===== src/rtl/sl_bus_arbiter_pkg.sv =====
// ice_bus_pkg: shared types and constants for the ICE slave-bus arbiter.
// Holds the FSM encoding, frame length ceiling, default requester count
// and a saturating byte-count helper.
package ice_bus_pkg;

    localparam logic [1:0] ST_IDLE  = 2'd0;
    localparam logic [1:0] ST_GRANT = 2'd1;
    localparam logic [1:0] ST_GAP   = 2'd2;

    typedef enum logic [1:0] {
        S_IDLE  = ST_IDLE,
        S_GRANT = ST_GRANT,
        S_GAP   = ST_GAP
    } arb_state_e;

    localparam logic [7:0] FRAME_LEN_MAX   = 8'd255;
    localparam int         DEFAULT_NUM_DEV = 7;

    function automatic logic [7:0] sat_inc(
        input logic [7:0] v,
        input logic       inc
    );
        if (inc && (v != FRAME_LEN_MAX)) begin
            return v + 8'd1;
        end
        return v;
    endfunction

endpackage


===== src/rtl/sl_bus_arbiter_if.sv =====
// sl_bus_arbiter_if: request/grant bundle between slave blocks and arbiter.
// master: arbiter side (drives grant, status); slave: requester side.
interface sl_bus_arbiter_if
    import ice_bus_pkg::*;
#(
    parameter int NUM_DEV = DEFAULT_NUM_DEV
);

    logic [NUM_DEV-1:0] sl_arb_request;
    logic               arb_enable;
    logic               sl_data_latch;
    logic [NUM_DEV-1:0] sl_arb_grant;
    logic               grant_valid;
    logic [3:0]         grant_idx;
    logic               frame_done;
    logic [7:0]         frame_len;
    logic               timeout_evt;

    modport master (
        input  sl_arb_request,
        input  arb_enable,
        input  sl_data_latch,
        output sl_arb_grant,
        output grant_valid,
        output grant_idx,
        output frame_done,
        output frame_len,
        output timeout_evt
    );

    modport slave (
        output sl_arb_request,
        output arb_enable,
        output sl_data_latch,
        input  sl_arb_grant,
        input  grant_valid,
        input  grant_idx,
        input  frame_done,
        input  frame_len,
        input  timeout_evt
    );

endinterface


===== src/rtl/sl_bus_arbiter_rr_pick.sv =====
// sl_bus_arbiter_rr_pick: combinational round-robin picker.
// Ports: req (requests), ptr (first index to try) -> any, idx, onehot.
module sl_bus_arbiter_rr_pick
    import ice_bus_pkg::*;
#(
    parameter int NUM_DEV = DEFAULT_NUM_DEV
) (
    input  logic [NUM_DEV-1:0] req,
    input  logic [3:0]         ptr,
    output logic               any,
    output logic [3:0]         idx,
    output logic [NUM_DEV-1:0] onehot
);

    logic [NUM_DEV-1:0] rot;
    logic [3:0]         pos;
    logic [4:0]         sum;

    always_comb begin
        // Bit 0 of rot is device ptr; ptr is always below NUM_DEV.
        rot = NUM_DEV'({req, req} >> ptr);
        any = 1'b0;
        pos = '0;
        for (int k = NUM_DEV - 1; k >= 0; k--) begin
            if (rot[k]) begin
                any = 1'b1;
                pos = 4'(k);
            end
        end
        sum = 5'(pos) + 5'(ptr);
        if (sum >= 5'(NUM_DEV)) begin
            sum = sum - 5'(NUM_DEV);
        end
        idx = any ? sum[3:0] : 4'd0;
        onehot = '0;
        for (int k = 0; k < NUM_DEV; k++) begin
            onehot[k] = any && (idx == 4'(k));
        end
    end

endmodule


===== src/rtl/sl_bus_arbiter.sv =====
// sl_bus_arbiter: round-robin owner of the shared slave output bus.
// Ports: clk, rst (sync, active-high), bus (sl_bus_arbiter_if.master).
// Grant held for a whole frame; one GAP cycle after each release.
// Optional watchdog revoke: define SL_ARB_WATCHDOG_EN.
module sl_bus_arbiter
    import ice_bus_pkg::*;
#(
    parameter int NUM_DEV     = DEFAULT_NUM_DEV,
    parameter int TIMEOUT_CYC = 4096
) (
    input  logic             clk,
    input  logic             rst,
    sl_bus_arbiter_if.master bus
);

    arb_state_e         state_q, state_d;
    logic [NUM_DEV-1:0] grant_q, grant_d;
    logic               valid_q, valid_d;
    logic [3:0]         idx_q, idx_d;
    logic [3:0]         ptr_q, ptr_d;
    logic [7:0]         cnt_q, cnt_d;
    logic [7:0]         len_q, len_d;
    logic               done_q, done_d;

    logic [NUM_DEV-1:0] eligible;
    logic               pick_any;
    logic [3:0]         pick_idx;
    logic [NUM_DEV-1:0] pick_onehot;
    logic               owner_req;
    logic [7:0]         cnt_inc;
    logic               wd_expire;

    // grant_q is one-hot, so this selects the owner's request.
    assign owner_req = |(bus.sl_arb_request & grant_q);
    assign cnt_inc   = sat_inc(cnt_q, bus.sl_data_latch & valid_q);

`ifdef SL_ARB_WATCHDOG_EN
    localparam int IDLE_W = $clog2(TIMEOUT_CYC + 1);

    logic [IDLE_W-1:0]  idle_q, idle_d;
    logic [NUM_DEV-1:0] mask_q, mask_d;
    logic               to_q;

    assign eligible  = bus.sl_arb_request & ~mask_q;
    // A simultaneous owner drop wins: it is a normal release.
    assign wd_expire = (state_q == S_GRANT) && owner_req &&
                       !bus.sl_data_latch &&
                       (idle_q == IDLE_W'(TIMEOUT_CYC - 1));

    always_comb begin
        idle_d = '0;
        if (state_q == S_GRANT) begin
            idle_d = bus.sl_data_latch ? '0 : idle_q + IDLE_W'(1);
        end
        // Mask lifts once the revoked device drops its request.
        mask_d = mask_q & bus.sl_arb_request;
        if (wd_expire) begin
            mask_d = mask_d | grant_q;
        end
    end

    always_ff @(posedge clk) begin
        if (rst) begin
            idle_q <= '0;
            mask_q <= '0;
            to_q   <= 1'b0;
        end else begin
            idle_q <= idle_d;
            mask_q <= mask_d;
            to_q   <= wd_expire;
        end
    end

    assign bus.timeout_evt = to_q;
`else
    assign eligible        = bus.sl_arb_request;
    assign wd_expire       = 1'b0;
    assign bus.timeout_evt = 1'b0;
`endif

    sl_bus_arbiter_rr_pick #(
        .NUM_DEV (NUM_DEV)
    ) u_pick (
        .req    (eligible),
        .ptr    (ptr_q),
        .any    (pick_any),
        .idx    (pick_idx),
        .onehot (pick_onehot)
    );

    always_comb begin
        state_d = state_q;
        grant_d = grant_q;
        valid_d = valid_q;
        idx_d   = idx_q;
        ptr_d   = ptr_q;
        cnt_d   = cnt_q;
        len_d   = len_q;
        done_d  = 1'b0;
        case (state_q)
            S_IDLE: begin
                if (bus.arb_enable && pick_any) begin
                    state_d = S_GRANT;
                    grant_d = pick_onehot;
                    valid_d = 1'b1;
                    idx_d   = pick_idx;
                    cnt_d   = '0;
                    ptr_d   = (pick_idx == 4'(NUM_DEV - 1)) ?
                              4'd0 : pick_idx + 4'd1;
                end
            end
            S_GRANT: begin
                cnt_d = cnt_inc;
                if (!owner_req || wd_expire) begin
                    state_d = S_GAP;
                    grant_d = '0;
                    valid_d = 1'b0;
                    idx_d   = '0;
                    done_d  = 1'b1;
                    len_d   = cnt_inc;
                    cnt_d   = '0;
                end
            end
            S_GAP: begin
                state_d = S_IDLE;
            end
            default: begin
                state_d = S_IDLE;
            end
        endcase
    end

    always_ff @(posedge clk) begin
        if (rst) begin
            state_q <= S_IDLE;
            grant_q <= '0;
            valid_q <= 1'b0;
            idx_q   <= '0;
            ptr_q   <= '0;
            cnt_q   <= '0;
            len_q   <= '0;
            done_q  <= 1'b0;
        end else begin
            state_q <= state_d;
            grant_q <= grant_d;
            valid_q <= valid_d;
            idx_q   <= idx_d;
            ptr_q   <= ptr_d;
            cnt_q   <= cnt_d;
            len_q   <= len_d;
            done_q  <= done_d;
        end
    end

    assign bus.sl_arb_grant = grant_q;
    assign bus.grant_valid  = valid_q;
    assign bus.grant_idx    = idx_q;
    assign bus.frame_done   = done_q;
    assign bus.frame_len    = len_q;

endmodule


===== src/flat_wrapper.sv =====
// flat-port wrapper written by rule: the top's interface ports become plain ports
module sl_bus_arbiter_flat import ice_bus_pkg::*;
#(
    parameter int NUM_DEV     = DEFAULT_NUM_DEV,
    parameter int TIMEOUT_CYC = 4096
)
  (clk, rst, bus_sl_arb_request, bus_arb_enable, bus_sl_data_latch, bus_sl_arb_grant, bus_grant_valid, bus_grant_idx, bus_frame_done, bus_frame_len, bus_timeout_evt);
  sl_bus_arbiter_if #(.NUM_DEV(NUM_DEV)) bus_i ();
  input  logic clk;
  input  logic rst;
  input wire logic [$bits(bus_i.sl_arb_request)-1:0] bus_sl_arb_request;
  input wire logic [$bits(bus_i.arb_enable)-1:0] bus_arb_enable;
  input wire logic [$bits(bus_i.sl_data_latch)-1:0] bus_sl_data_latch;
  output wire logic [$bits(bus_i.sl_arb_grant)-1:0] bus_sl_arb_grant;
  output wire logic [$bits(bus_i.grant_valid)-1:0] bus_grant_valid;
  output wire logic [$bits(bus_i.grant_idx)-1:0] bus_grant_idx;
  output wire logic [$bits(bus_i.frame_done)-1:0] bus_frame_done;
  output wire logic [$bits(bus_i.frame_len)-1:0] bus_frame_len;
  output wire logic [$bits(bus_i.timeout_evt)-1:0] bus_timeout_evt;
  assign bus_i.sl_arb_request = bus_sl_arb_request;
  assign bus_i.arb_enable = bus_arb_enable;
  assign bus_i.sl_data_latch = bus_sl_data_latch;
  assign bus_sl_arb_grant = bus_i.sl_arb_grant;
  assign bus_grant_valid = bus_i.grant_valid;
  assign bus_grant_idx = bus_i.grant_idx;
  assign bus_frame_done = bus_i.frame_done;
  assign bus_frame_len = bus_i.frame_len;
  assign bus_timeout_evt = bus_i.timeout_evt;
  sl_bus_arbiter #(.NUM_DEV(NUM_DEV), .TIMEOUT_CYC(TIMEOUT_CYC)) u_core (.clk(clk), .rst(rst), .bus(bus_i));
endmodule

===== config.mk =====
export PLATFORM = ihp-sg13g2
export DESIGN_NAME = sl_bus_arbiter_flat
export DESIGN_NICKNAME = d
export VERILOG_FILES = /design/src/rtl/sl_bus_arbiter_pkg.sv /design/src/rtl/sl_bus_arbiter_if.sv /design/src/rtl/sl_bus_arbiter_rr_pick.sv /design/src/rtl/sl_bus_arbiter.sv /design/src/flat_wrapper.sv
export SDC_FILE = /design/constraint.sdc
export NUM_CORES = 1
export LEC_CHECK = 0
export BUFFER_PORTS_ARGS = -buffer_cell sg13g2_buf_4
export CORE_ASPECT_RATIO = 1.75
export CORE_UTILIZATION = 40
export CTS_BUF_LIST = sg13g2_buf_8
export DETAILED_ROUTE_END_ITERATION = 16
export MAX_ROUTING_LAYER = Metal4
export PLACE_DENSITY = 0.68
export REMOVE_ABC_BUFFERS = 1
export SYNTH_ARGS = -nofsm -noshare
export SYNTH_HDL_FRONTEND = slang
export SYNTH_SLANG_ARGS = --single-unit

===== constraint.sdc =====
create_clock -name clk -period 2.4 [get_ports clk]
set_clock_uncertainty 0.05 [all_clocks]
set_input_delay 0.12 -clock clk [delete_from_list [all_inputs] [get_ports clk]]
set_output_delay 0.12 -clock clk [all_outputs]
set_load 0.05 [all_outputs]

After elaboration in Yosys (flattened, before gate mapping):

Cells that the tools add are included.
Widths: inputs -> output; s select.

* register bits after elaboration: 35
* bits in read-only memories: 0
* memories kept: 0
* bits in latches: 0
* RAM bits: 0
* input bits: 11

* divide/modulo/power cells: 0
* $add $sub $neg: 4
* reductions and logical operators: 19
* bitwise gates (word level): 4
* magnitude comparators: 1
* mux-type cells: 36
* $mul: 0
* shift-type cells: 1
* equal/unequal tests: 10

Operators by type and width (number)
* $mux 4: 11
* $mux 8: 4
* $pmux 8 s2: 1
* $mux 7: 2
* $pmux 7 s2: 1
* $shr 14x4->7: 1
* $eq 4x3->1 const B: 3
* $mux 1: 11
* $logic_and 1x1->1: 9
* $add 8x1->8 const B: 1
* $eq 4x2->1 const B: 2
* $ne 8x8->1 const B: 1
* $pmux 4 s2: 1
* $reduce_and 2->1: 4
* $and 7x7->7: 1
* $reduce_or 7->1: 1
* $add 4x4->5: 1
* $ge 5x3->1 const B: 1
* $add 4x1->4 const B: 1
* $eq 4x1->1 const B: 1
* $logic_not 4->1: 1
* $mux 2: 2
* $pmux 2 s2: 1
* $sub 4x3->4 const B: 1
* other kinds (11): 12

Depth between registers and ports, before layout:

Gate-level depths: netlist of the first run.

* depth after elaboration: 16
* depth in mapped cells: 13
* gate-level depth less buffers: 10

Cells and area by module:

Synthesis of the first run repeated with hierarchy kept, for this count alone.

* cells, all modules: 375
* area total of the unflattened synthesis: 5350.3 um^2

Modules (own cells, without submodules)
* sl_bus_arbiter: instances 1, cells each 199, area each 3213.2 um^2
* sl_bus_arbiter_rr_pick: instances 1, cells each 176, area each 2137.1 um^2

Worst setup path before layout of the first run:

Ideal clock, no wire load.

* path type: register -> register
* start: register u_core.ptr_q[1]
* end: register u_core.ptr_q[1]
* setup time: 0.138 ns
* data required time: 2.212 ns
* arrival: 1.989 ns
* path buffers: 1
* cell stages (with the launch flop): 12
* path slack: 0.222 ns
* path through: dfrbpq_1 -> buf_8 -> mux2_1 -> mux2_1 -> or3_1 -> a221oi_1 -> o21ai_1 -> a221oi_1 -> nor3_1 -> a221oi_1 -> nand3_1 -> a221oi_1

* cells in the longest elaborated chain, start to end: 14
* elaborated cells on any way between the ends: 25
* classes of those cells: 3 x add/sub; 1 x order compare; 1 x eq/ne; 1 x shift; 17 x mux; 2 x reduce/logical

RTL lines
* start: declaration: line sl_bus_arbiter.sv:20 `logic [3:0] ptr_q, ptr_d;`
* start signal: assignment: line sl_bus_arbiter.sv:148 `ptr_q <= ptr_d;`
* $shr 14x4->7: line sl_bus_arbiter_rr_pick.sv:21 `rot = NUM_DEV'({req, req} >> ptr);`
* $mux 3: line sl_bus_arbiter_rr_pick.sv:25 `if (rot[k]) begin`
* $mux 4 (6 in series): line sl_bus_arbiter_rr_pick.sv:25
* $add 4x4->5: line sl_bus_arbiter_rr_pick.sv:30 `sum = 5'(pos) + 5'(ptr);`
* $sub 4x3->4 or $ge 5x3->1 (tied branches): line sl_bus_arbiter_rr_pick.sv:32, sl_bus_arbiter_rr_pick.sv:31
* $mux 4: line sl_bus_arbiter_rr_pick.sv:31 `if (sum >= 5'(NUM_DEV)) begin`
* $mux 4: line sl_bus_arbiter_rr_pick.sv:34 `idx = any ? sum[3:0] : 4'd0;`
* $add 4x1->4 or $eq 4x3->1 (tied branches): line sl_bus_arbiter.sv:109, sl_bus_arbiter.sv:108
* $mux 4: line sl_bus_arbiter.sv:108 `ptr_d = (pick_idx == 4'(NUM_DEV - 1)) ?`

Parallel ways exist; a longest one is shown, timed or not.
A chain may end at the register's enable or synchronous reset.

Worst setup path after layout of the first run:

* start: register u_core.ptr_q[1]
* end: register u_core.grant_q[6] (netlist: u_core.bus.sl_arb_grant[6])

* cells in the longest elaborated chain, start to end: 16
* elaborated cells on any way between the ends: 27
* classes of those cells: 2 x add/sub; 1 x order compare; 2 x eq/ne; 1 x shift; 18 x mux; 3 x reduce/logical

RTL lines
* $shr 14x4->7: line sl_bus_arbiter_rr_pick.sv:21
* $mux 3: line sl_bus_arbiter_rr_pick.sv:25
* $mux 4 (6 in series): line sl_bus_arbiter_rr_pick.sv:25
* $add 4x4->5: line sl_bus_arbiter_rr_pick.sv:30
* $sub 4x3->4 or $ge 5x3->1 (tied branches): line sl_bus_arbiter_rr_pick.sv:32, sl_bus_arbiter_rr_pick.sv:31
* $mux 4: line sl_bus_arbiter_rr_pick.sv:31
* $mux 4: line sl_bus_arbiter_rr_pick.sv:34
* $eq 4x3->1: line sl_bus_arbiter_rr_pick.sv:37 `onehot[k] = any && (idx == 4'(k));`
* $logic_and 1x1->1: line sl_bus_arbiter_rr_pick.sv:37
* $mux 7: line sl_bus_arbiter.sv:102 `if (bus.arb_enable && pick_any) begin`
* $pmux 7 s2: line sl_bus_arbiter.sv:100 `case (state_q)`
* end signal: assignment: line sl_bus_arbiter.sv:145 `grant_q <= grant_d;`
* end: declaration: line sl_bus_arbiter.sv:17 `logic [NUM_DEV-1:0] grant_q, grant_d;`

Parallel ways exist; a longest one is shown, timed or not. The select of a mux whose other input is x is not followed.

==> qor.txt, run 1 <==
============================================================================================
Status ........................................................................ finished clean
DIE AREA ......................................................................    21420 µm²
Minimum clock period ..........................................................     2.219 ns
Data arrival at the endpoint of the critical path .............................      2.20 ns
Number of buffers added on ports ..............................................           30
Final net count ...............................................................          452
Vias in the first global route ................................................         2640
Layout cell share with drive strength beyond 1 ................................       0.1278
Register-to-register path setup slack .........................................      0.18 ns
Congestion Overflow GR ........................................................            0
Leakage power summed over all cells ...........................................     400.4 nW
Netlist cell types ............................................................           35
Post-synthesis compound-gate area fraction ....................................       0.1717
Tap cell count ................................................................            0
Sum Neg Setup Slack ...........................................................         0 ns
Vert. Die Dim .................................................................     180.9 µm
Count of endpoints failing hold in the final timing report ....................            0
Max-capacitance violation count ...............................................            0
Number of top-level pins ......................................................           33
Post-Syn Area per Cell ........................................................    13.75 µm²
GRT Total Usage ...............................................................      0.09627
Commonest non-fill, non-tap cell in the layout ................................ sg13g2_nor2_1
Hold_buf cts ..................................................................            0
Number of failing setup endpoints in the final timing report ..................            0
Warnings from Yosys ...........................................................            1
CP max FO .....................................................................            7
Clock network latency to the later pin of the worst-skew pair .................      0.17 ns
Xor and xnor area share after synthesis .......................................      0.02684
Number of cells produced by synthesis .........................................          354
Achievable Freq ...............................................................    450.6 MHz
Tightest slew margin relative to the limit ....................................       0.8895
Largest family of logic cells by synthesized area ............................. simple AND/OR/NAND/NOR gates
Basic-gate share of the synthesized area counting and, or, nand and nor cells .       0.2963
H-tree levels .................................................................            3
Clock buffer depth ............................................................            2
Setup repair after global routing missed its margin ...........................        false
Die width .....................................................................     118.4 µm
Via count .....................................................................         2751
Wire per inst .................................................................     23.48 µm
Clock-pin slew of the registers on the worst-case setup and hold paths ........      0.03 ns
Clock tree from TritonCTS .....................................................         done
Post-route DRC ................................................................            0
Class of the worst hold path ..................................................       in2reg
Drt via density ...............................................................        6.168
Final ANT Viol Nets ...........................................................            0
CTS buffer count ..............................................................            9
Sum of net half-perimeters after detailed placement ...........................     8.543 mm
Total power of the final layout ...............................................   0.002655 W
Max-fanout violation count ....................................................            0
Proportion of synthesized area in mux cells ...................................       0.1033
Total setup buffers inserted after CTS ........................................            0
Number of pins exceeding their max-slew limit in the final report .............            0
Pin count of the biggest net entering global routing ..........................            9
Netlist area before placement .................................................     4868 µm²
Layout Area Growth over Synthesis .............................................       20.35%
Sequential area share after synthesis .........................................       0.3321
Count of routing violations after the opening detailed-route iteration ........          253
Initial cell density of the core ..............................................       0.4081
Slew at the pin closest to its max-slew limit .................................    0.2771 ns
Wire length of the first global-routing pass ..................................     16.87 mm
Area of the placeable core ....................................................    11930 µm²
Period utilisation layout .....................................................       0.9246
Maximum VDD drop ..............................................................   0.003634 V
Critical Path Source Type .....................................................    flip-flop
Placement Rows ................................................................           38
Commonest non-fill, non-tap cells in the layout ............................... sg13g2_nor2_1, sg13g2_buf_1, sg13g2_tiehi, sg13g2_dfrbpq_1, sg13g2_buf_4
Endpoint class of the critical path ...........................................    flip-flop
Flip-flop and latch count after synthesis .....................................           33
Leading register cell type out of synthesis ................................... sg13g2_dfrbpq_1
Antenna violations before repair ..............................................            0
Total clock sinks .............................................................           33
Diode count ...................................................................            0
Clock tree root buffer cell ................................................... sg13g2_buf_8
Pwr/cell area ................................................................. 453.2 nW/µm²
Routed Wire Length ............................................................     10.47 mm
Crit path required time .......................................................      2.38 ns
Final weighted congestion of routability-driven global placement ..............       0.5952
TritonRoute pass-1 iters ......................................................            4
Category of the most critical setup path ......................................      reg2reg
============================================================================================
==> repair_timing <==
| item | in CTS | in global routing |
|---|---|---|
| endpoints found under the hold margin | 0 | 0 |
| endpoints found under the setup margin | 0 | 9 |
| gates resized for setup | 0 | 6 |
==> cell type report <==
cell class	instances	area [µm²]
Tie cell	35	254.0
Timing Repair Buffer	70	743.9
Clock inverter	7	38.10
Fill cell	752	6069
Sequential cell	33	1618
Inverter	13	72.58
Clock buffer	9	212.3
Multi-Input combinational cell	279	2919
==> worst max-delay path, stage by stage, from the launching register on <==
cell and delay (ns):
sg13g2_dfrbpq_2 0.22, sg13g2_buf_4 0.13, sg13g2_mux2_1 0.17, sg13g2_mux2_1 0.12, sg13g2_or3_1 0.17, sg13g2_a221oi_1 0.23, sg13g2_o21ai_1 0.09, sg13g2_a221oi_1 0.27
sg13g2_or2_2 0.17, sg13g2_a221oi_1 0.06, sg13g2_buf_2 0.13, sg13g2_or3_2 0.18, sg13g2_o21ai_1 0.09
==> through the flow <==
| stage | instances | instance area [µm²] | hold WS (ns) | setup slack, ns | util |
|---|---|---|---|---|---|
| 6_report | 446 | 5859 | 0.1931 | 0.1809 | 0.4912 |
| 5_1_grt | 446 | 5859 | 0.2039 | 0.02842 | 0.4912 |
| 4_1_cts | 446 | 5839 | 0.1743 | 0.1146 | 0.4895 |
| 3_5_place_dp | 430 | 5588 | 0.2502 | 0.1304 | 0.4685 |
| 3_3_place_gp | 430 | 5588 | 0.2426 | 0.1519 | 0.4685 |
| 2_1_floorplan | 360 | 4855 | 0.1227 | -0.1001 | - |
==> synth_stat cells (12+ instances only) <==
library cell	number	area share
sg13g2_nor2_1	55	0.082
sg13g2_dfrbpq_1	33	0.33
sg13g2_a21oi_1	27	0.050
sg13g2_o21ai_1	24	0.045
sg13g2_nand2_1	22	0.033
sg13g2_mux2_1	16	0.060
sg13g2_a22oi_1	15	0.033
sg13g2_buf_1	15	0.022
sg13g2_nand3_1	15	0.028
sg13g2_nand2b_1	13	0.024
sg13g2_inv_1	12	0.013
sg13g2_nor2b_1	12	0.022
==> power breakdown <==
| part | internal (W) | switching, W | total (W) |
|---|---|---|---|
| Sequential | 0.000861 | 0.0000452 | 0.000906 |
| Combinational | 0.000551 | 0.000751 | 0.00130 |
| Clock | 0.000284 | 0.000164 | 0.000447 |
| Total | 0.00170 | 0.000960 | 0.00266 |
==> registers in the layout (all words and copies together) (netlist names) <==
name / flops
u_core.state_q: 2
u_core.cnt_q: 8
u_core.bus.frame_len: 8
u_core.ptr_q: 3
u_core.bus.grant_idx: 3
u_core.bus.grant_valid: 1
u_core.bus.frame_done: 1
u_core.bus.sl_arb_grant: 7
==> metal layers <==
layer   vias to the layer above  track usage  routed length (µm)  share of wire
Metal1                     1418            -                   -              -
Metal2                     1234       0.2122                6084           0.58
Metal3                       99      0.08100                3562           0.34
Metal4                        0            0                 827          0.079
Metal5                        -            -                   0              0
==> cells by family (layout without fill, tap and decap cells) <==
group | after synthesis | in the layout
buffers and inverters | 40 | 99
muxes | 23 | 23
and+or+nand+nor | 166 | 166
xor gates and xnor gates | 9 | 9
AOI/OAI and AO/OA | 81 | 81
DFF | 33 | 33
other | 2 | 35
==> path summary, 6_finish.rpt <==
kind,start,end,cells after the start
worst max-delay path,u_core.ptr_q[1],u_core.bus.sl_arb_grant[6],12
worst min-delay path,bus_sl_data_latch,u_core.cnt_q[0],5
worst max register to register,u_core.ptr_q[1],u_core.bus.sl_arb_grant[6],12
worst min register to register,u_core.bus.grant_idx[2],u_core.bus.grant_idx[2],2
(Power assumes the default switching activity.)
==> run 2: changes to the inputs <==
- CORE_UTILIZATION: 40 -> 61
- PLACE_DENSITY: 0.68 -> 0.94
==> qor.txt, run 2 (synthesized netlist as in run 1, its figures left out) <==
=====================================================================================
Clock tree root buffer cell ............................................ sg13g2_buf_8   unchanged
Vert. Die Dim ..........................................................     153.2 µm   was 180.9 µm
Status ................................................................. finished clean   unchanged
Routed Wire Length .....................................................     10.91 mm   was 10.47 mm
Hold path depth ........................................................            3   was 5
Number of buffers added on ports .......................................           30   unchanged
Clock tree from TritonCTS ..............................................         done   unchanged
Sum of net half-perimeters after detailed placement ....................     8.594 mm   was 8.543 mm
Count of endpoints failing hold in the final timing report .............            0   unchanged
CP max FO ..............................................................            7   unchanged
PnR worst setup slack ..................................................   0.06266 ns   was 0.1809 ns
Initial cell density of the core .......................................       0.6388   was 0.4081
DIE AREA ...............................................................    15710 µm²   was 21420 µm²
Hold Crit Endpoint ..................................................... u_core.bus.sl_arb_grant[6]   was u_core.cnt_q[0]
Clock-pin slew of the registers on the worst-case setup and hold paths .      0.02 ns   was 0.03 ns
Metal3 wire length .....................................................     3.290 mm   was 3.562 mm
FF-to-FF Start ......................................................... u_core.ptr_q[1]   unchanged
Number of failing setup endpoints in the final timing report ...........            0   unchanged
Routed length on Metal2 ................................................     5.897 mm   was 6.084 mm
Hold_sp ................................................................          rst   was bus_sl_data_latch
Number of top-level pins ...............................................           33   unchanged
Maximum VDD drop .......................................................   0.005175 V   was 0.003634 V
Commonest non-fill, non-tap cell in the layout ......................... sg13g2_nor2_1   unchanged
Via count ..............................................................         3006   was 2751
Count of routing violations after the opening detailed-route iteration .          377   was 253
Worst r2r path cells ...................................................           15   was 12
Minimum clock period ...................................................     2.337 ns   was 2.219 ns
Diode count ............................................................            0   unchanged
Register-to-register path setup slack ..................................      0.06 ns   was 0.18 ns
Congestion Overflow GR .................................................            0   unchanged
Layout Area Growth over Synthesis ......................................       21.13%   was 20.35%
Placement Rows .........................................................           30   was 38
Wire length of the first global-routing pass ...........................     17.28 mm   was 16.87 mm
Tightest slew margin relative to the limit .............................       0.8832   was 0.8895
Data arrival at the endpoint of the critical path ......................      2.32 ns   was 2.20 ns
Class of the worst hold path ...........................................       in2reg   unchanged
Final weighted congestion of routability-driven global placement .......       0.6585   was 0.5952
GRT Total Usage ........................................................       0.1391   was 0.09627
Tap cell count .........................................................            0   unchanged
Max-capacitance violation count ........................................            0   unchanged
Clock buffer depth .....................................................            2   unchanged
Drt via density ........................................................        6.680   was 6.168
Clock network latency to the later pin of the worst-skew pair ..........      0.17 ns   about the same
Achievable Freq ........................................................    427.8 MHz   was 450.6 MHz
FILL cells .............................................................          336   was 752
Total clock sinks ......................................................           33   unchanged
Finished Cell Area .....................................................     5897 µm²   was 5859 µm²
Worst slack at placement ...............................................   0.05240 ns   was 0.1304 ns
Period utilisation layout ..............................................       0.9739   was 0.9246
Hold_buf cts ...........................................................            0   unchanged
Vias in the first global route .........................................         2648   was 2640
CTS buffer count .......................................................            9   unchanged
Antenna violations before repair .......................................            0   unchanged
Endpoint class of the critical path ....................................    flip-flop   unchanged
H-tree levels ..........................................................            3   unchanged
Wire per inst ..........................................................     24.25 µm   was 23.48 µm
Total placed instance area .............................................     5576 µm²   was 5588 µm²
Die width ..............................................................     102.5 µm   was 118.4 µm
Layout cell share with drive strength beyond 1 .........................       0.1267   was 0.1278
Number of pins exceeding their max-slew limit in the final report ......            0   unchanged
Metal4 routed WL .......................................................     1.726 mm   was 827 µm
Slew at the pin closest to its max-slew limit ..........................    0.2928 ns   was 0.2771 ns
TritonRoute pass-1 iters ...............................................            4   unchanged
Max-fanout violation count .............................................            0   unchanged
Commonest non-fill, non-tap cells in the layout ........................ sg13g2_nor2_1, sg13g2_buf_1, sg13g2_buf_4, sg13g2_tiehi, sg13g2_dfrbpq_1   was sg13g2_nor2_1, sg13g2_buf_1, sg13g2_tiehi, sg13g2_dfrbpq_1, sg13g2_buf_4
Area of the placeable core .............................................     7620 µm²   was 11930 µm²
Final ANT Viol Nets ....................................................            0   unchanged
Crit path required time ................................................      2.38 ns   about the same
Post-route DRC .........................................................            0   unchanged
Pwr/cell area .......................................................... 458.3 nW/µm²   was 453.2 nW/µm²
Category of the most critical setup path ...............................      reg2reg   unchanged
Final net count ........................................................          456   was 452
Reg-to-Reg End ......................................................... u_core.ptr_q[1]   was u_core.bus.sl_arb_grant[6]
Pin count of the biggest net entering global routing ...................            9   unchanged
Critical Path Source Type ..............................................    flip-flop   unchanged
Leakage power summed over all cells ....................................     144.0 nW   was 400.4 nW
=====================================================================================
==> run 2: per-stage QoR <==
step / power [W] / hold slack, ns / utilization / instances / setup TNS [ns]
global placement: 0.002146 / 0.2426 / 0.7317 / 428 / 0
floorplan: 0.001790 / 0.1227 / - / 360 / -0.4842
global route: 0.002841 / 0.1742 / 0.7738 / 450 / -0.4338
detailed placement: 0.002182 / 0.2474 / 0.7317 / 428 / 0
finish: 0.002702 / 0.1774 / 0.7738 / 450 / 0
CTS: 0.002634 / 0.1736 / 0.7645 / 444 / 0
==> run 2: worst max path at each step <==
stage | start | end | slack (ns) | cells after the start
2_1_floorplan | u_core.ptr_q[1] | u_core.ptr_q[1] | -0.10 | 10
3_3_place_gp | u_core.ptr_q[1] | u_core.bus.sl_arb_grant[0] | 0.14 | 11
3_5_place_dp | u_core.ptr_q[1] | u_core.ptr_q[1] | 0.05 | 12
4_1_cts | u_core.ptr_q[1] | u_core.ptr_q[1] | 0.009 | 12
5_1_grt | u_core.ptr_q[1] | u_core.ptr_q[1] | -0.08 | 15
6_report | u_core.ptr_q[1] | u_core.ptr_q[1] | 0.06 | 15
==> run 2: worst max-delay path, cell delays in order (launching register included) <==
cell and delay, ns:
sg13g2_dfrbpq_2 0.22, sg13g2_buf_4 0.13, sg13g2_buf_1 0.13, sg13g2_nor2_1 0.06, sg13g2_a22oi_1 0.20, sg13g2_a21oi_2 0.12
sg13g2_a221oi_1 0.26, sg13g2_buf_1 0.14, sg13g2_inv_1 0.03, sg13g2_a221oi_1 0.15, sg13g2_buf_2 0.13, sg13g2_nor3_1 0.05
sg13g2_a221oi_1 0.15, sg13g2_buf_2 0.15, sg13g2_nand3_1 0.10, sg13g2_a221oi_1 0.13
==> run 2: final cells by class <==
cell class	instances	area (µm²)	share of cell area
clock buffer	9	212.3	0.03600
multi-input combinational	279	2918	0.4948
sequential	33	1618	0.2745
clock inverter	7	38.10	0.006462
tie	35	254.0	0.04308
inverter	13	72.58	0.01231
timing repair buffer	74	783.8	0.1329
==> run 2: layer usage <==
metal	GRT usage	vias up	part of all wire
Metal4	0.01577	0	0.16
Metal1	-	1419	-
Metal2	0.3134	1307	0.54
Metal5	-	-	0
Metal3	0.1014	280	0.30
==> run 2: timing repair <==
action,4_1_cts,5_1_grt
setup buffers,0,6
setup endpoints to repair,0,11
hold endpoints to repair,0,0
resized for setup,0,7
==> run 2: power breakdown <==
group	total, W	switching [W]	internal [W]
Combinational	0.00134	0.000774	0.000569
Clock	0.000444	0.000160	0.000283
Sequential	0.000916	0.0000554	0.000861
Total	0.00270	0.000989	0.00171
==> run 3: changes to the inputs <==
- CORE_UTILIZATION: 61 -> 60
- CTS_BUF_LIST: sg13g2_buf_8 -> default
- PLACE_DENSITY: 0.94 -> 0.92
- SETUP_SLACK_MARGIN: default -> 0.15
==> qor.txt, run 3 (synthesized netlist as in run 1, its figures left out) <==
=====================================================================================
Max-fanout violation count .............................................            0   unchanged
Clock tree root buffer cell ............................................ sg13g2_buf_4   was sg13g2_buf_8
Antenna violations before repair .......................................            0   unchanged
Wire length of the first global-routing pass ...........................     16.91 mm   was 17.28 mm
Total power of the final layout ........................................   0.002607 W   was 0.002702 W
Post-route insts no fill ...............................................          458   was 450
Placement Rows .........................................................           31   was 30
Tap cell count .........................................................            0   unchanged
Clock-pin slew of the registers on the worst-case setup and hold paths .      0.04 ns   was 0.02 ns
Metal4 routed WL .......................................................     1.491 mm   was 1.726 mm
Final ANT Viol Nets ....................................................            0   unchanged
Initial cell density of the core .......................................       0.6138   was 0.6388
Number of pins exceeding their max-slew limit in the final report ......            0   unchanged
Layout Area Growth over Synthesis ......................................       21.47%   was 21.13%
Commonest non-fill, non-tap cell in the layout ......................... sg13g2_nor2_1   unchanged
Clock buffer depth .....................................................            2   unchanged
Sum Neg Setup Slack ....................................................         0 ns   unchanged
Crit path required time ................................................      2.44 ns   was 2.38 ns
Final net count ........................................................          464   was 456
Most used cell, CP ..................................................... sg13g2_a221oi_1   unchanged
Data arrival at the endpoint of the critical path ......................      2.29 ns   was 2.32 ns
GRT Total Usage ........................................................       0.1347   was 0.1391
Total instance count after detailed placement ..........................          426   was 428
Vias in the first global route .........................................         2653   was 2648
Routed Wire Length .....................................................     10.75 mm   was 10.91 mm
Metal3 wire length .....................................................     3.276 mm   was 3.290 mm
Congestion Overflow GR .................................................            0   unchanged
Hold slack .............................................................    0.1323 ns   was 0.1774 ns
Clock network latency to the later pin of the worst-skew pair ..........      0.22 ns   was 0.17 ns
Diode count ............................................................            0   unchanged
Max-capacitance violation count ........................................            0   unchanged
Sum of net half-perimeters after detailed placement ....................     8.287 mm   was 8.594 mm
Clock tree from TritonCTS ..............................................         done   unchanged
Minimum clock period ...................................................     2.250 ns   was 2.337 ns
Post-layout util .......................................................       0.7456   was 0.7738
Count of endpoints failing hold in the final timing report .............            0   unchanged
Via count ..............................................................         2958   was 3006
Layout cell share with drive strength beyond 1 .........................       0.1485   was 0.1267
Post-route DRC .........................................................            0   unchanged
CTS buffer count .......................................................            9   unchanged
Endpoint class of the critical path ....................................    flip-flop   unchanged
Number of buffers added on ports .......................................           30   unchanged
Number of failing setup endpoints in the final timing report ...........            0   unchanged
Achievable Freq ........................................................    444.4 MHz   was 427.8 MHz
Maximum VDD drop .......................................................   0.005437 V   was 0.005175 V
Slew at the pin closest to its max-slew limit ..........................    0.2933 ns   was 0.2928 ns
Count of routing violations after the opening detailed-route iteration .          367   was 377
Routed length on Metal2 ................................................     5.983 mm   was 5.897 mm
Leakage power summed over all cells ....................................     161.6 nW   was 144.0 nW
DIE AREA ...............................................................    15890 µm²   was 15710 µm²
Category of the most critical setup path ...............................      reg2reg   unchanged
Top Family by Delay on Critical Path ................................... compound AO/OA/AOI/OAI gates   unchanged
Final weighted congestion of routability-driven global placement .......       0.6616   was 0.6585
Die width ..............................................................     103.1 µm   was 102.5 µm
Status ................................................................. finished clean   unchanged
H-tree levels ..........................................................            3   unchanged
Critical Path Source Type ..............................................    flip-flop   unchanged
Total clock sinks ......................................................           33   unchanged
Number of buffers and inverters on the critical path ...................            4   was 6
Period utilisation layout ..............................................       0.9377   was 0.9739
Cell Chain, Critical Path .............................................. buf_8 -> mux2_1 -> mux2_1 -> or3_1 -> a221oi_1 -> buf_1 -> o21ai_1 -> a221oi_1 -> buf_2 -> nor3_2 -> a221oi_1 -> buf_2 -> nand3_1 -> a221oi_1   was buf_4 -> buf_1 -> nor2_1 -> a22oi_1 -> a21oi_2 -> a221oi_1 -> buf_1 -> inv_1 -> a221oi_1 -> buf_2 -> nor3_1 -> a221oi_1 -> buf_2 -> nand3_1 -> a221oi_1
Number of top-level pins ...............................................           33   unchanged
Drt via density ........................................................        6.459   was 6.680
Delay of the slowest critical-path stage ...............................      0.24 ns   was 0.26 ns
Wire per inst ..........................................................     23.47 µm   was 24.25 µm
Vert. Die Dim ..........................................................     154.2 µm   was 153.2 µm
Class of the worst hold path ...........................................       in2reg   unchanged
TritonRoute pass-1 iters ...............................................            5   was 4
CP max FO ..............................................................            7   unchanged
Pin count of the biggest net entering global routing ...................            9   unchanged
Area of the placeable core .............................................     7931 µm²   was 7620 µm²
Pwr/cell area .......................................................... 440.8 nW/µm²   was 458.3 nW/µm²
Cell with the largest stage delay on the worst path .................... sg13g2_dfrbpq_2   was sg13g2_a221oi_1
Tightest slew margin relative to the limit .............................       0.8830   was 0.8832
Setup repair after global routing missed its margin ....................         true
Commonest non-fill, non-tap cells in the layout ........................ sg13g2_nor2_1, sg13g2_buf_4, sg13g2_buf_1, sg13g2_tiehi, sg13g2_dfrbpq_1   was sg13g2_nor2_1, sg13g2_buf_1, sg13g2_buf_4, sg13g2_tiehi, sg13g2_dfrbpq_1
=====================================================================================
==> run 3: cell count changes in the layout (fill, tap and decap cells not counted), moves of 2 or more <==
| cell | previous run | this run |
|---|---|---|
| sg13g2_and2_1 | 11 | 9 |
| sg13g2_and2_2 | 0 | 2 |
| sg13g2_buf_1 | 37 | 40 |
| sg13g2_buf_2 | 4 | 9 |
| sg13g2_buf_4 | 33 | 40 |
| sg13g2_buf_8 | 9 | 1 |
| sg13g2_dfrbpq_1 | 32 | 30 |
| sg13g2_dfrbpq_2 | 1 | 3 |
| sg13g2_nor3_1 | 10 | 8 |
| sg13g2_nor3_2 | 0 | 2 |
==> run 3: worst reg2reg max path: cells and delay by family (launching register included) <==
family | cells | stage delay [ns]
AOI/OAI and AO/OA | 5 | 0.73
buffers and inverters | 4 | 0.50
DFF | 1 | 0.24
muxes | 2 | 0.30
and+or+nand+nor | 3 | 0.29
==> run 3: metrics by stage <==
step	setup slack, ns	cell area (µm²)
6_report	0.1496	5913
5_1_grt	0.01603	5913
3_3_place_gp	0.1595	5570
4_1_cts	0.1491	5764
3_5_place_dp	0.08947	5570
2_1_floorplan	-0.1001	4855
==> run 3: power by group <==
part	switching (W)	internal, W
logic	0.000785	0.000619
clock network	0.000136	0.000146
registers	0.0000591	0.000861
==> run 3: final cells by class <==
cell class | count | area (µm²)
Multi-Input combinational cell | 279 | 2932
Fill cell | 353 | 2018
Sequential cell | 33 | 1622
Timing Repair Buffer | 82 | 861.8
Tie cell | 35 | 254.0
Clock buffer | 9 | 130.6
Inverter | 13 | 74.39
Clock inverter | 7 | 38.10
==> run 3: repair_timing <==
action                                  in CTS  in global routing
endpoints found under the hold margin        1                  0
endpoints found under the setup margin      11                 13
hold buffers                                 1                  0
pin swaps                                    2                 14
setup buffers                                1                 14
gates resized for setup                      1                 14
==> run 3: path summary, 6_finish.rpt <==
path	cells after the start	slack, ns	start	end
worst min register to register	2	0.25	u_core.bus.grant_idx[2]	u_core.bus.grant_idx[2]
worst min-delay path	5	0.13	bus_sl_data_latch	u_core.cnt_q[0]
worst max register to register	14	0.15	u_core.ptr_q[1]	u_core.ptr_q[1]
worst max-delay path	14	0.15	u_core.ptr_q[1]	u_core.ptr_q[1]
==> run 3: layer usage <==
layer,vias to the layer above,share of wire,global-route usage
Metal1,1447,-,-
Metal2,1300,0.56,0.3045
Metal3,211,0.30,0.09608
Metal4,0,0.14,0.01724
Metal5,-,0,-
